`config.mk`:
```
export PLATFORM = ihp-sg13g2
export DESIGN_NAME = colour_key_ctrl
export DESIGN_NICKNAME = d
export VERILOG_FILES = /design/src/rtl/colour_key_ctrl_pkg.sv /design/src/rtl/ps2_colour_lookup.sv /design/src/rtl/colour_key_ctrl.sv
export SDC_FILE = /design/constraint.sdc
export NUM_CORES = 1
export LEC_CHECK = 0
export ABC_AREA = 1
export BUFFER_PORTS_ARGS = -buffer_cell sg13g2_buf_2
export CORE_MARGIN = 20
export CORE_UTILIZATION = 35
export DETAILED_ROUTE_END_ITERATION = 12
export GPL_TIMING_DRIVEN = 0
export SYNTH_ARGS = -nofsm -noshare
export SYNTH_HDL_FRONTEND = slang
export SYNTH_SLANG_ARGS = --single-unit
```
`constraint.sdc`:
```
create_clock -name clock -period 1.6 [get_ports clock]
set_input_delay 0.48 -clock clock [delete_from_list [all_inputs] [get_ports clock]]
set_output_delay 0.48 -clock clock [all_outputs]
set_load 0.005 [all_outputs]
```
`src/rtl/colour_key_ctrl_pkg.sv`:
```
// -----------------------------------------------------------------------------
// colour_key_ctrl_pkg
// Shared constants and types for the PS/2 colour-key controller:
//   - set-2 make codes for keys 1..8, Enter, break prefix and extended prefix
//   - the eight {R,G,B} colour constants
//   - the scan-code sequencer state type and the lookup result type
// -----------------------------------------------------------------------------
package colour_key_ctrl_pkg;

  // Set-2 make codes for the number row keys 1..8
  localparam logic [7:0] SC_KEY1  = 8'h16;
  localparam logic [7:0] SC_KEY2  = 8'h1E;
  localparam logic [7:0] SC_KEY3  = 8'h26;
  localparam logic [7:0] SC_KEY4  = 8'h25;
  localparam logic [7:0] SC_KEY5  = 8'h2E;
  localparam logic [7:0] SC_KEY6  = 8'h36;
  localparam logic [7:0] SC_KEY7  = 8'h3D;
  localparam logic [7:0] SC_KEY8  = 8'h3E;

  // Control codes
  localparam logic [7:0] SC_ENTER = 8'h5A;
  localparam logic [7:0] SC_BREAK = 8'hF0;
  localparam logic [7:0] SC_EXT   = 8'hE0;

  // Colours as {R,G,B}
  localparam logic [2:0] COLOUR_BLACK   = 3'b000;
  localparam logic [2:0] COLOUR_BLUE    = 3'b001;
  localparam logic [2:0] COLOUR_GREEN   = 3'b010;
  localparam logic [2:0] COLOUR_CYAN    = 3'b011;
  localparam logic [2:0] COLOUR_RED     = 3'b100;
  localparam logic [2:0] COLOUR_MAGENTA = 3'b101;
  localparam logic [2:0] COLOUR_YELLOW  = 3'b110;
  localparam logic [2:0] COLOUR_WHITE   = 3'b111;

  // Scan-code sequencer states: which prefix bytes precede the next byte
  typedef enum logic [1:0] {
    ST_IDLE      = 2'd0,
    ST_BREAK     = 2'd1,
    ST_EXT       = 2'd2,
    ST_EXT_BREAK = 2'd3
  } key_state_e;

  // Result of translating a scan code into a colour
  typedef struct packed {
    logic       hit;
    logic [2:0] colour;
  } colour_lookup_t;

  // True when a colour make code repeats the key that is already held
  function automatic logic is_typematic(input logic [7:0] code,
                                        input logic [7:0] held_code,
                                        input logic       held);
    return held && (code == held_code);
  endfunction

endpackage : colour_key_ctrl_pkg

```
`src/rtl/ps2_colour_lookup.sv`:
```
// -----------------------------------------------------------------------------
// ps2_colour_lookup
// Purely combinational translation of a make code into a colour.
// Ports:
//   code_i   [7:0]  scan code to translate
//   hit_o           1 when code_i is one of the eight colour keys
//   colour_o [2:0]  {R,G,B} colour for the key (000 when hit_o is 0)
// -----------------------------------------------------------------------------
module ps2_colour_lookup
  import colour_key_ctrl_pkg::*;
(
  input  logic [7:0] code_i,
  output logic       hit_o,
  output logic [2:0] colour_o
);

  colour_lookup_t result_s;

  // Map each number key onto its colour; everything else is a miss
  always_comb begin
    result_s = '{hit: 1'b0, colour: COLOUR_BLACK};
    case (code_i)
      SC_KEY1: result_s = '{hit: 1'b1, colour: COLOUR_BLACK};
      SC_KEY2: result_s = '{hit: 1'b1, colour: COLOUR_BLUE};
      SC_KEY3: result_s = '{hit: 1'b1, colour: COLOUR_GREEN};
      SC_KEY4: result_s = '{hit: 1'b1, colour: COLOUR_CYAN};
      SC_KEY5: result_s = '{hit: 1'b1, colour: COLOUR_RED};
      SC_KEY6: result_s = '{hit: 1'b1, colour: COLOUR_MAGENTA};
      SC_KEY7: result_s = '{hit: 1'b1, colour: COLOUR_YELLOW};
      SC_KEY8: result_s = '{hit: 1'b1, colour: COLOUR_WHITE};
      default: result_s = '{hit: 1'b0, colour: COLOUR_BLACK};
    endcase
  end

  assign hit_o    = result_s.hit;
  assign colour_o = result_s.colour;

endmodule : ps2_colour_lookup

```
`src/rtl/colour_key_ctrl.sv`:
```
// -----------------------------------------------------------------------------
// colour_key_ctrl
// Turns PS/2 scan-code bytes into a current colour selection and a
// req/ack draw request for the VGA plotting FSM.
// Ports:
//   clock              system clock, rising edge
//   resetn             synchronous active-low reset
//   scan_code   [7:0]  byte from the PS/2 receiver
//   scan_valid         one-cycle strobe qualifying scan_code
//   draw_ack           drawing FSM accepted the pending request
//   colour      [2:0]  currently selected {R,G,B}
//   draw_colour [2:0]  colour frozen for the pending draw
//   draw_req           draw request, held until draw_ack
//   key_held           a colour key is currently down
//   overrun            one-cycle pulse: Enter make dropped, request busy
// -----------------------------------------------------------------------------
module colour_key_ctrl
  import colour_key_ctrl_pkg::*;
#(
  parameter logic [7:0] ENTER_CODE   = SC_ENTER,
  parameter logic [7:0] BREAK_CODE   = SC_BREAK,
  parameter logic [7:0] EXT_CODE     = SC_EXT,
  parameter logic [2:0] RESET_COLOUR = COLOUR_BLACK
) (
  input  logic       clock,
  input  logic       resetn,
  input  logic [7:0] scan_code,
  input  logic       scan_valid,
  input  logic       draw_ack,
  output logic [2:0] colour,
  output logic [2:0] draw_colour,
  output logic       draw_req,
  output logic       key_held,
  output logic       overrun
);

  key_state_e state_q, state_d;
  logic [2:0] colour_q, colour_d;
  logic [2:0] draw_colour_q, draw_colour_d;
  logic       draw_req_q, draw_req_d;
  logic       key_held_q, key_held_d;
  logic       overrun_q, overrun_d;
  logic [7:0] held_code_q, held_code_d;
  logic       enter_held_q, enter_held_d;

  logic       hit_s;
  logic [2:0] lut_colour_s;

  ps2_colour_lookup u_lookup (
    .code_i   (scan_code),
    .hit_o    (hit_s),
    .colour_o (lut_colour_s)
  );

  // Next-state logic: prefix sequencing, held-key tracking and draw handshake
  always_comb begin
    state_d       = state_q;
    colour_d      = colour_q;
    draw_colour_d = draw_colour_q;
    draw_req_d    = draw_req_q;
    key_held_d    = key_held_q;
    overrun_d     = 1'b0;
    held_code_d   = held_code_q;
    enter_held_d  = enter_held_q;

    // Ack retires the request; an Enter in the same cycle still sees the
    // old draw_req_q and is therefore counted as an overrun below.
    if (draw_ack && draw_req_q) begin
      draw_req_d = 1'b0;
    end else begin
      draw_req_d = draw_req_q;
    end

    if (scan_valid) begin
      case (state_q)
        ST_IDLE: begin
          if (scan_code == BREAK_CODE) begin
            state_d = ST_BREAK;
          end else if (scan_code == EXT_CODE) begin
            state_d = ST_EXT;
          end else if (hit_s) begin
            // Typematic repeats of the held key are swallowed
            if (!is_typematic(scan_code, held_code_q, key_held_q)) begin
              colour_d    = lut_colour_s;
              held_code_d = scan_code;
              key_held_d  = 1'b1;
            end else begin
              colour_d    = colour_q;
            end
          end else if ((scan_code == ENTER_CODE) && !enter_held_q) begin
            enter_held_d = 1'b1;
            if (draw_req_q) begin
              overrun_d = 1'b1;
            end else begin
              draw_req_d    = 1'b1;
              draw_colour_d = colour_q;
            end
          end else begin
            // Enter repeat or unknown code: nothing to do
            state_d = ST_IDLE;
          end
        end
        ST_BREAK: begin
          state_d = ST_IDLE;
          if (is_typematic(scan_code, held_code_q, key_held_q)) begin
            key_held_d = 1'b0;
          end else if (scan_code == ENTER_CODE) begin
            enter_held_d = 1'b0;
          end else begin
            key_held_d = key_held_q;
          end
        end
        ST_EXT: begin
          // Extended keys carry no function; only track a following break
          if (scan_code == BREAK_CODE) begin
            state_d = ST_EXT_BREAK;
          end else begin
            state_d = ST_IDLE;
          end
        end
        ST_EXT_BREAK: begin
          state_d = ST_IDLE;
        end
        default: begin
          state_d = ST_IDLE;
        end
      endcase
    end else begin
      // Prefix states wait indefinitely for the next byte
      state_d = state_q;
    end
  end

  // State and output registers with synchronous active-low reset
  always_ff @(posedge clock) begin
    if (!resetn) begin
      state_q       <= ST_IDLE;
      colour_q      <= RESET_COLOUR;
      draw_colour_q <= RESET_COLOUR;
      draw_req_q    <= 1'b0;
      key_held_q    <= 1'b0;
      overrun_q     <= 1'b0;
      held_code_q   <= 8'h00;
      enter_held_q  <= 1'b0;
    end else begin
      state_q       <= state_d;
      colour_q      <= colour_d;
      draw_colour_q <= draw_colour_d;
      draw_req_q    <= draw_req_d;
      key_held_q    <= key_held_d;
      overrun_q     <= overrun_d;
      held_code_q   <= held_code_d;
      enter_held_q  <= enter_held_d;
    end
  end

  assign colour      = colour_q;
  assign draw_colour = draw_colour_q;
  assign draw_req    = draw_req_q;
  assign key_held    = key_held_q;
  assign overrun     = overrun_q;

endmodule : colour_key_ctrl

```
==> results.yml, run 1 <==
timing:
  drv_fanout: 0
  maxSlewViolCount: 0
  setup_ws_ps: 155
  slew_headroom_pct: 92.0
  skew_ps: 1.86
  fin_tns_setup_ps: 0
  fmax_ghz: 0.692
  period_minus_slack_ps: 1450
  worstMarginPinSlew_ps: 201
  finalCritPeriodShare_pct: 90.3
  hold_ws_ps: 288
  rsz0062_at_grt: "no"
  hold_viol_final: 0
  setup_viol_count_final: 0
worst_setup_path:
  crit_arrival_ps: 1520
  cp_data_required_time_ps: 1670
  crit_chain: "buf_2 > inv_1 > nor2_1 > nand2_1 > nor2b_2 > a21oi_1 > nand3_1 > nand3_1 > buf_4 > buf_2 > nor2_2 > a21oi_2 > nor2_2"
  slowest_stage: "buf_2"
  critPathMaxStageDelay_ps: 130
  worstSetupPathType: "primary input to flip-flop"
  worst_setup_path_end_kind: "flip-flop"
  start_kind: "primary input"
  critical_path.top_delay_family: "simple AND/OR/NAND/NOR gates"
  crit_fanout: 8
  crit_buf_inv: 4
clock_network:
  cts-root-buf: "buf_4"
  clk_path_buf_depth: 2
  clk_pin_slew_worst_paths_ps: 40
  cts_hold_buf: 0
  clock_latency_ps: 190
  cts_buffers: 5
  cts_max_level: 2
  cts_tree: "built"
  cts.sinks: 20
global_route:
  grt-ovfl-total: 0
  grt_max_degree: 9
  antenna_found_initial: 0
  grt_use_total_pct: 4.58
  grt_pass1_vias: 1216
  grt_pass1_wl_mm: 7.16
place:
  numPortBuffers: 20
  dp_slack_ps: -216
  hpwlAfterDp_mm: 3.37
  place_area_um2: 2590
  gp_congestion: 0.466
finish:
  drive_above_1_share_pct: 19.1
  fin_area_um2: 2680
  diodes: 0
  mostFrequentLayoutCells: "nor2_1 (29), nand2_1 (29), buf_2 (21)"
  ff_latch_area_um2: 980
  nFillCells: 403
  multi_input_area_um2: 1130
  area_growth_pct: 18.5
  nNetsFinal: 234
route:
  detail_route.vias_per_cell: 5.32
  vias: 1171
  drt_wl_total_mm: 4.20
  drc: 0
  dr.pass1.iters: 4
  wl_per_cell_um: 19.1
  drtIter0Drc: 57
  drtAntennaViolNets: 0
run:
  max_cap_violations: 0
floorplan:
  rows: 20
  die_area_um2: 14500
  die_x_um: 120
  core-area_um2: 6060
  io_pins: 21
  die_h_um: 120
  tap_cells: 0
  initial_core_util_pct: 37.3
synthesis:
  seq_area_frac_synth_pct: 43.3
  syn_avg_cell_area_um2: 13.1
  yosys_warnings: 1
  ys_types: 25
  netlist_instances: 173
  synth.cell_area_um2: 2260
  synth-seq-cells: 20
pwr:
  peakVddDrop_mv: 4.76
  p_per_area_nw_per_um2: 365
  leakagePower_uw: 0.216
run_status:
  status: "finished, final reports clean"
worst_hold_path:
  hp-class: "flip-flop to flip-flop"
==> area by class of cell <==
| type | instances | share of cell area [%] |
|---|---|---|
| clock buffer | 5 | 2.71 |
| multi-input combinational | 128 | 42.0 |
| timing repair buffer | 23 | 7.65 |
| buffer | 3 | 1.08 |
| inverter | 21 | 4.54 |
| tie | 20 | 5.42 |
| sequential | 20 | 36.6 |
==> kinds of logic (layout without fill, tap and decap cells) <==
kind of cell / Yosys count / after routing / synth area share (%)
AND/OR/NAND/NOR: 101 / 101 / 37.6
XOR/XNOR: 3 / 3 / 1.93
buffers and inverters: 24 / 52 / 6.66
flip-flops: 20 / 20 / 43.3
other: 1 / 20 / 0.321
AO/OA/AOI/OAI: 24 / 24 / 10.1
==> where the power goes <==
part | internal [uW] | total (uW) | switching (uW)
Clock | 115 | 231 | 116
Combinational | 23.5 | 67.8 | 44.3
Sequential | 679 | 680 | 1.45
==> Yosys cell counts <==
cell	number	area [um2]
a21oi_1	11	99.8
a21oi_2	1	14.5
a221oi_1	1	14.5
and3_1	1	12.7
buf_1	2	14.5
buf_4	1	14.5
dfrbpq_1	20	980
inv_1	19	103
inv_2	1	7.26
inv_4	1	10.9
nand2_1	30	218
nand2_2	2	21.8
nand2b_1	3	27.2
nand3_1	11	99.8
nand3b_1	2	25.4
nand4_1	2	21.8
nor2_1	29	210
nor2_2	7	76.2
nor2b_1	2	18.1
nor2b_2	1	12.7
nor3_1	10	90.7
nor3_2	1	16.3
o21ai_1	11	99.8
tiehi	1	7.26
xnor2_1	3	43.5
==> per-layer routing <==
layer	part of all wire [%]	routed length [um]	vias to the layer above	GRT usage, %
Metal1	-	-	648	-
Metal2	55	2320	485	12.1
Metal3	40	1700	34	6.88
Metal4	4.0	169	4	0
Metal5	0.12	5	-	0
==> timing repair <==
action	4_1_cts	5_1_grt
endpoints found under the hold margin	0	0
gates resized for setup	0	2
setup buffers	1	0
pin swaps	1	0
endpoints found under the setup margin	4	6
==> worst register-to-register path: stages, from the launching register on <==
cell      delay (ps)
dfrbpq_1         220
nor2_2            90
inv_1             50
nor2_1           100
nand2_1           70
a21oi_1           70
nand3_1          100
buf_4            110
buf_2            130
nor2_2            70
a21oi_2           40
nor2_2            50
==> sequential cells by signal, summed over array words and instances, names as in the netlist <==
signal        count
held_code_q       8
overrun           1
colour            3
draw_colour       3
draw_req          1
enter_held_q      1
key_held          1
state_q           2
==> metrics by stage <==
| stage | power [uW] | utilization [%] | std cells |
|---|---|---|---|
| 4_1_cts | 986 | 44.1 | 220 |
| 3_5_place_dp | 755 | 42.8 | 214 |
| 5_1_grt | 1020 | 44.2 | 220 |
| 2_1_floorplan | 728 | - | 192 |
| 6_report | 979 | 44.2 | 220 |
| 3_3_place_gp | 754 | 42.6 | 212 |
==> worst paths after layout <==
check | from | endpoint | slack [ps] | cells after the start
worst max-delay path | scan_code[5] | colour[1]$_SDFFE_PN0P_ | 150 | 13
worst min-delay path | draw_colour[1]$_SDFFE_PN0P_ | draw_colour[1]$_SDFFE_PN0P_ | 290 | 2
worst max register to register | state_q[1]$_SDFFE_PN0P_ | colour[1]$_SDFFE_PN0P_ | 400 | 11
worst min register to register | draw_colour[1]$_SDFFE_PN0P_ | draw_colour[1]$_SDFFE_PN0P_ | 290 | 2
Power figures use the tool's default switching activity.
==> inputs of run 2 (changes only) <==
CORE_MARGIN = 35   (was 20)
REMOVE_ABC_BUFFERS = 1   (was default)
SETUP_SLACK_MARGIN = 0.02   (was default)
==> results.yml, run 2 (synthesized netlist as in run 1, its figures left out) <==
run_status:
  status: "finished, final reports clean"
timing:
  worstMarginPinSlew_ps: 259
  skew_ps: 3.53
  drv_fanout: 0
  finalCritPeriodShare_pct: 90.6
  maxSlewViolCount: 0
  setup_ws_ps: 150
  slew_headroom_pct: 89.7
  hold_viol_final: 0
  fin_tns_setup_ps: 0
  fmax_ghz: 0.690
  period_minus_slack_ps: 1450
  rsz0062_at_grt: "no"
  setup_viol_count_final: 0
finish:
  area_growth_pct: 17.7
  nNetsFinal: 233
  final_cells: 219
  regMostFlops: "held_code_q"
  final_common_cell: "nand2_1"
  diodes: 0
  nFillCells: 395
  multi_input_area_um2: 1120
  largest_register_ffs: 8
  drive_above_1_share_pct: 18.3
  ff_latch_area_um2: 980
  utilization_pct: 43.9
  mostFrequentLayoutCells: "nand2_1 (30), nor2_1 (29), buf_2 (21)"
floorplan:
  die_x_um: 150
  initial_core_util_pct: 37.3
  die_area_um2: 22600
  core-area_um2: 6060
  die_h_um: 150
  rows: 20
  io_pins: 21
  tap_cells: 0
global_route:
  grt_pass1_vias: 1189
  grt-ovfl-total: 0
  grt_use_total_pct: 2.80
  grt_pass1_wl_mm: 6.98
  antenna_found_initial: 0
  grt_max_degree: 9
route:
  drt_wl_total_mm: 4.43
  vias: 1145
  drtAntennaViolNets: 0
  drc: 0
  dr.pass1.iters: 4
  drtIter0Drc: 42
  wl_per_cell_um: 20.2
  detail_route.vias_per_cell: 5.23
clock_network:
  clk_pin_slew_worst_paths_ps: 40
  cts-root-buf: "buf_4"
  cts.sinks: 20
  clock_latency_ps: 190
  clk_path_buf_depth: 2
  cts_hold_buf: 0
  cts_buffers: 5
  cts_max_level: 2
  cts_tree: "built"
pwr:
  p_total_uw: 973
  peakVddDrop_mv: 4.03
  leakagePower_uw: 0.219
  p_per_area_nw_per_um2: 365
worst_setup_path:
  crit_arrival_ps: 1510
  r2r_start: "state_q[1]$_SDFFE_PN0P_"
  critPathLaunch: "scan_code[5]"
  cp_data_required_time_ps: 1660
  worstSetupPathType: "primary input to flip-flop"
  worst_setup_path_end_kind: "flip-flop"
  crit_fanout: 8
  start_kind: "primary input"
worst_hold_path:
  min_from: "draw_colour[0]$_SDFFE_PN0P_"
  hp-class: "flip-flop to flip-flop"
place:
  numPortBuffers: 20
  gp_congestion: 0.497
  dp_slack_ps: -135
  hpwlAfterDp_mm: 3.66
  dp.cells: 213
run:
  max_cap_violations: 0
[run 2: worst max-delay path: stages]
cell and delay, ps:
buf_2 90, inv_1 50, nor2_1 80, nand2_1 80
nor2b_2 80, a21oi_1 70, nand3_1 80, nand3_1 130
buf_2 160, inv_2 90, nor2_1 50, nor3_1 70
[run 2: layer usage]
metal | global-route usage [%] | routed length (um) | vias up | part of all wire, %
Metal5 | 0 | 0 | - | 0
Metal1 | - | - | 647 | -
Metal4 | 0 | 31 | 0 | 0.70
Metal2 | 6.16 | 2330 | 494 | 53
Metal3 | 5.14 | 2070 | 4 | 47
[run 2: final timing paths]
check,endpoint,slack [ps],cells past startpoint
max reg2reg,colour[2]$_SDFFE_PN0P_,380,10
min reg2reg,draw_colour[0]$_SDFFE_PN0P_,290,2
min,draw_colour[0]$_SDFFE_PN0P_,290,2
max,colour[2]$_SDFFE_PN0P_,150,12
[run 2: final cells by class]
type	count	area share [%]
multi-input combinational	128	42.2
sequential	20	36.8
timing repair buffer	25	8.25
tie	20	5.45
inverter	21	4.57
clock buffer	5	2.73
[run 2: timing repair]
| action | CTS | global route |
|---|---|---|
| gates resized for setup | 0 | 1 |
| setup buffers | 0 | 1 |
| endpoints found under the setup margin | 0 | 7 |
[run 2: metrics by stage]
step	hold WS [ps]	area, um2
2_1_floorplan	269	2370
3_3_place_gp	277	2550
3_5_place_dp	280	2580
4_1_cts	291	2650
5_1_grt	307	2660
6_report	287	2660
[run 2: power breakdown]
group	internal [uW]	switching, uW
Combinational	23.3	44.3
Sequential	679	1.46
Clock	115	110
Total	817	156
==> inputs of run 3 (changes only) <==
SYNTH_HIERARCHICAL = 1   (was default)
==> results.yml, run 3 <==
worst_setup_path:
  cp_data_required_time_ps: 1660
  critical_path.top_delay_family: "simple AND/OR/NAND/NOR gates"
  crit_buf_inv: 4
  worstSetupPathType: "primary input to flip-flop"
  start_kind: "primary input"
  crit_fanout: 8
  crit_chain: "buf_2 > inv_2 > nor2_2 > nand2_1 > nor2_1 > nor3_2 > nand2_2 > nor2b_2 > nand2_2 > nor2_2 > nand2_2 > buf_8 > inv_8 > o21ai_1 > a21oi_1"
  worst_setup_path_end_kind: "flip-flop"
  crit_arrival_ps: 1630
  crit_top_cell: "nand2_2"
  slowest_stage: "nor2b_2"
  critPathMaxStageDelay_ps: 110
floorplan:
  die_h_um: 155
  initial_core_util_pct: 37.6
  core-area_um2: 6710
  die_area_um2: 24000
  rows: 21
  io_pins: 21
  die_x_um: 155
  tap_cells: 0
finish:
  nFillCells: 437
  diodes: 0
  final_common_cell: "nand2_1"
  drive_above_1_share_pct: 22.4
  ff_latch_area_um2: 980
  largest_register_ffs: 8
  multi_input_area_um2: 1340
  regMostFlops: "held_code_q"
  area_growth_pct: 23.1
  final_cells: 263
  mostFrequentLayoutCells: "nand2_1 (41), nor2_1 (27), inv_1 (21)"
  nNetsFinal: 277
clock_network:
  cts_tree: "built"
  clk_pin_slew_worst_paths_ps: 40
  clk_path_buf_depth: 2
  cts_max_level: 2
  cts-root-buf: "buf_4"
  clock_latency_ps: 190
  cts.sinks: 20
  cts_hold_buf: 0
  cts_buffers: 5
pwr:
  peakVddDrop_mv: 3.08
  p_total_uw: 1030
  power_frac_comb_pct: 10.0
  switching_share_pct: 17.9
  leakagePower_uw: 0.234
  power_frac_clock_pct: 22.8
  p_sw_uw: 183
  intPower_uw: 842
  p_per_area_nw_per_um2: 330
  seq_power_share_pct: 67.2
route:
  drc: 0
  metal4WireLength_um: 122
  metal2_length_mm: 2.49
  wl_per_cell_um: 18.8
  drtAntennaViolNets: 0
  drt_wl_total_mm: 4.94
  drtIter0Drc: 38
  dr.pass1.iters: 4
  metal3_length_mm: 2.33
  detail_route.vias_per_cell: 5.19
  vias: 1365
global_route:
  grt_use_total_pct: 2.83
  antenna_found_initial: 0
  grt-ovfl-total: 0
  grt_max_degree: 9
  grt_pass1_wl_mm: 7.74
  grt_pass1_vias: 1353
timing:
  drv_fanout: 0
  period_minus_slack_ps: 1570
  slew_headroom_pct: 91.4
  hold_viol_final: 0
  fmax_ghz: 0.638
  worstMarginPinSlew_ps: 215
  skew_ps: 8.65
  setup_viol_count_final: 0
  setup_ws_ps: 32.1
  finalCritPeriodShare_pct: 98.0
  rsz0062_at_grt: "yes"
  maxSlewViolCount: 0
synthesis:
  synth.mux.area_fraction_pct: 0
  synth_xor_area_share_pct: 2.30
  syn_avg_cell_area_um2: 12.2
  synth_top_cell_area_share_pct: 38.9
  synth_comb_area_leader: "simple AND/OR/NAND/NOR gates"
  yosys_warnings: 4
  synth-seq-cells: 20
  synth.cell_area_um2: 2520
  synth_commonest_cells: "nand2_1 (42), nor2_1 (31), inv_1 (22), dfrbpq_1 (20), a21oi_1 (18)"
  synth-compound-area-share_pct: 12.2
  ys_types: 24
  yosysTopAreaCell: "dfrbpq_1"
  yosys.area_share.simple_pct: 37.3
  ys.flop_type: "dfrbpq_1"
  seq_area_frac_synth_pct: 38.9
  yosysMostFrequentCell: "nand2_1"
  synth_area_leaders: "dfrbpq_1 (39%), nand2_1 (12%), nor2_1 (8.9%), a21oi_1 (6.5%), o21ai_1 (5.8%)"
  netlist_instances: 206
place:
  numPortBuffers: 20
  dp_slack_ps: -479
  hpwlAfterDp_mm: 3.88
  dp.cells: 247
  gp_congestion: 0.491
run_status:
  status: "finished, final reports clean"
run:
  max_cap_violations: 0
worst_hold_path:
  hp-class: "flip-flop to flip-flop"
-- run 3: cell count changes after synthesis, sizes merged, moves of 2 or more --
cell	before	now
nor2	36	40
nand2	32	45
nor2b	3	5
nor4	0	2
a21oi	12	18
o21ai	11	16
inv	21	32
nand3	11	9
nor3	11	6
-- run 3: layout make-up --
class                   instances  share of cell area [%]
tie cells                      20                    4.68
repair buffers                 35                    11.6
inverters                      32                    6.73
clock buffers                   5                    2.34
multi-input cells             151                    43.1
flip-flops and latches         20                    31.6
-- run 3: per-layer routing --
layer | up-vias | part of all wire [%] | GRT usage, %
Metal1 | 762 | - | -
Metal2 | 584 | 50 | 6.22
Metal3 | 19 | 47 | 5.18
Metal4 | 0 | 2.5 | 0
Metal5 | - | 0 | 0
-- run 3: cells by family (layout without fill, tap and decap cells) --
kind of cell | count (synthesis) | after routing
compound gates | 34 | 34
flops | 20 | 20
xor+xnor | 4 | 4
simple gates | 113 | 113
other cells | 1 | 20
buf+inv | 34 | 72
-- run 3: timing repair --
item | 4_1_cts | 5_1_grt
gates resized for setup | 4 | 15
setup buffers | 4 | 8
pin swaps | 3 | 13
setup endpoints to repair | 8 | 15
-- run 3: per-stage QoR --
step                      TNS [ps]  hold WS (ps)  util, %  cell area [um2]
after CTS                        0           308     43.9             2950
final                            0           298     46.3             3100
after floorplan                  0           269        -             2630
after global placement       -2910           286     41.9             2810
after detailed placement     -4040           295     42.3             2840
after global routing          -132           315     46.3             3100
-- run 3: power by group through the flow --
stage / clock network (uW) / logic [uW] / registers (uW)
3_3_place_gp: 0 / 88.7 / 697
2_1_floorplan: 0 / 56.1 / 697
5_1_grt: 261 / 115 / 689
3_5_place_dp: 0 / 90.7 / 698
4_1_cts: 243 / 92.6 / 689
6_report: 234 / 103 / 689
-- run 3: final timing paths --
kind,startpoint,slack (ps),depth (start not counted),end
setup / recovery,scan_code[1],30,15,held_code_q[7]$_SDFFE_PN0P_
setup reg to reg,state_q[0]$_SDFFE_PN0P_,470,10,held_code_q[7]$_SDFFE_PN0P_
hold reg to reg,held_code_q[6]$_SDFFE_PN0P_,300,2,held_code_q[6]$_SDFFE_PN0P_
hold / removal,held_code_q[6]$_SDFFE_PN0P_,300,2,held_code_q[6]$_SDFFE_PN0P_
-- run 3: worst reg2reg max path, delay by kind of cell (launching register included) --
kind | cells | stage delay (ps)
compound gates | 2 | 150
buf+inv | 3 | 180
flops | 1 | 230
simple gates | 5 | 440
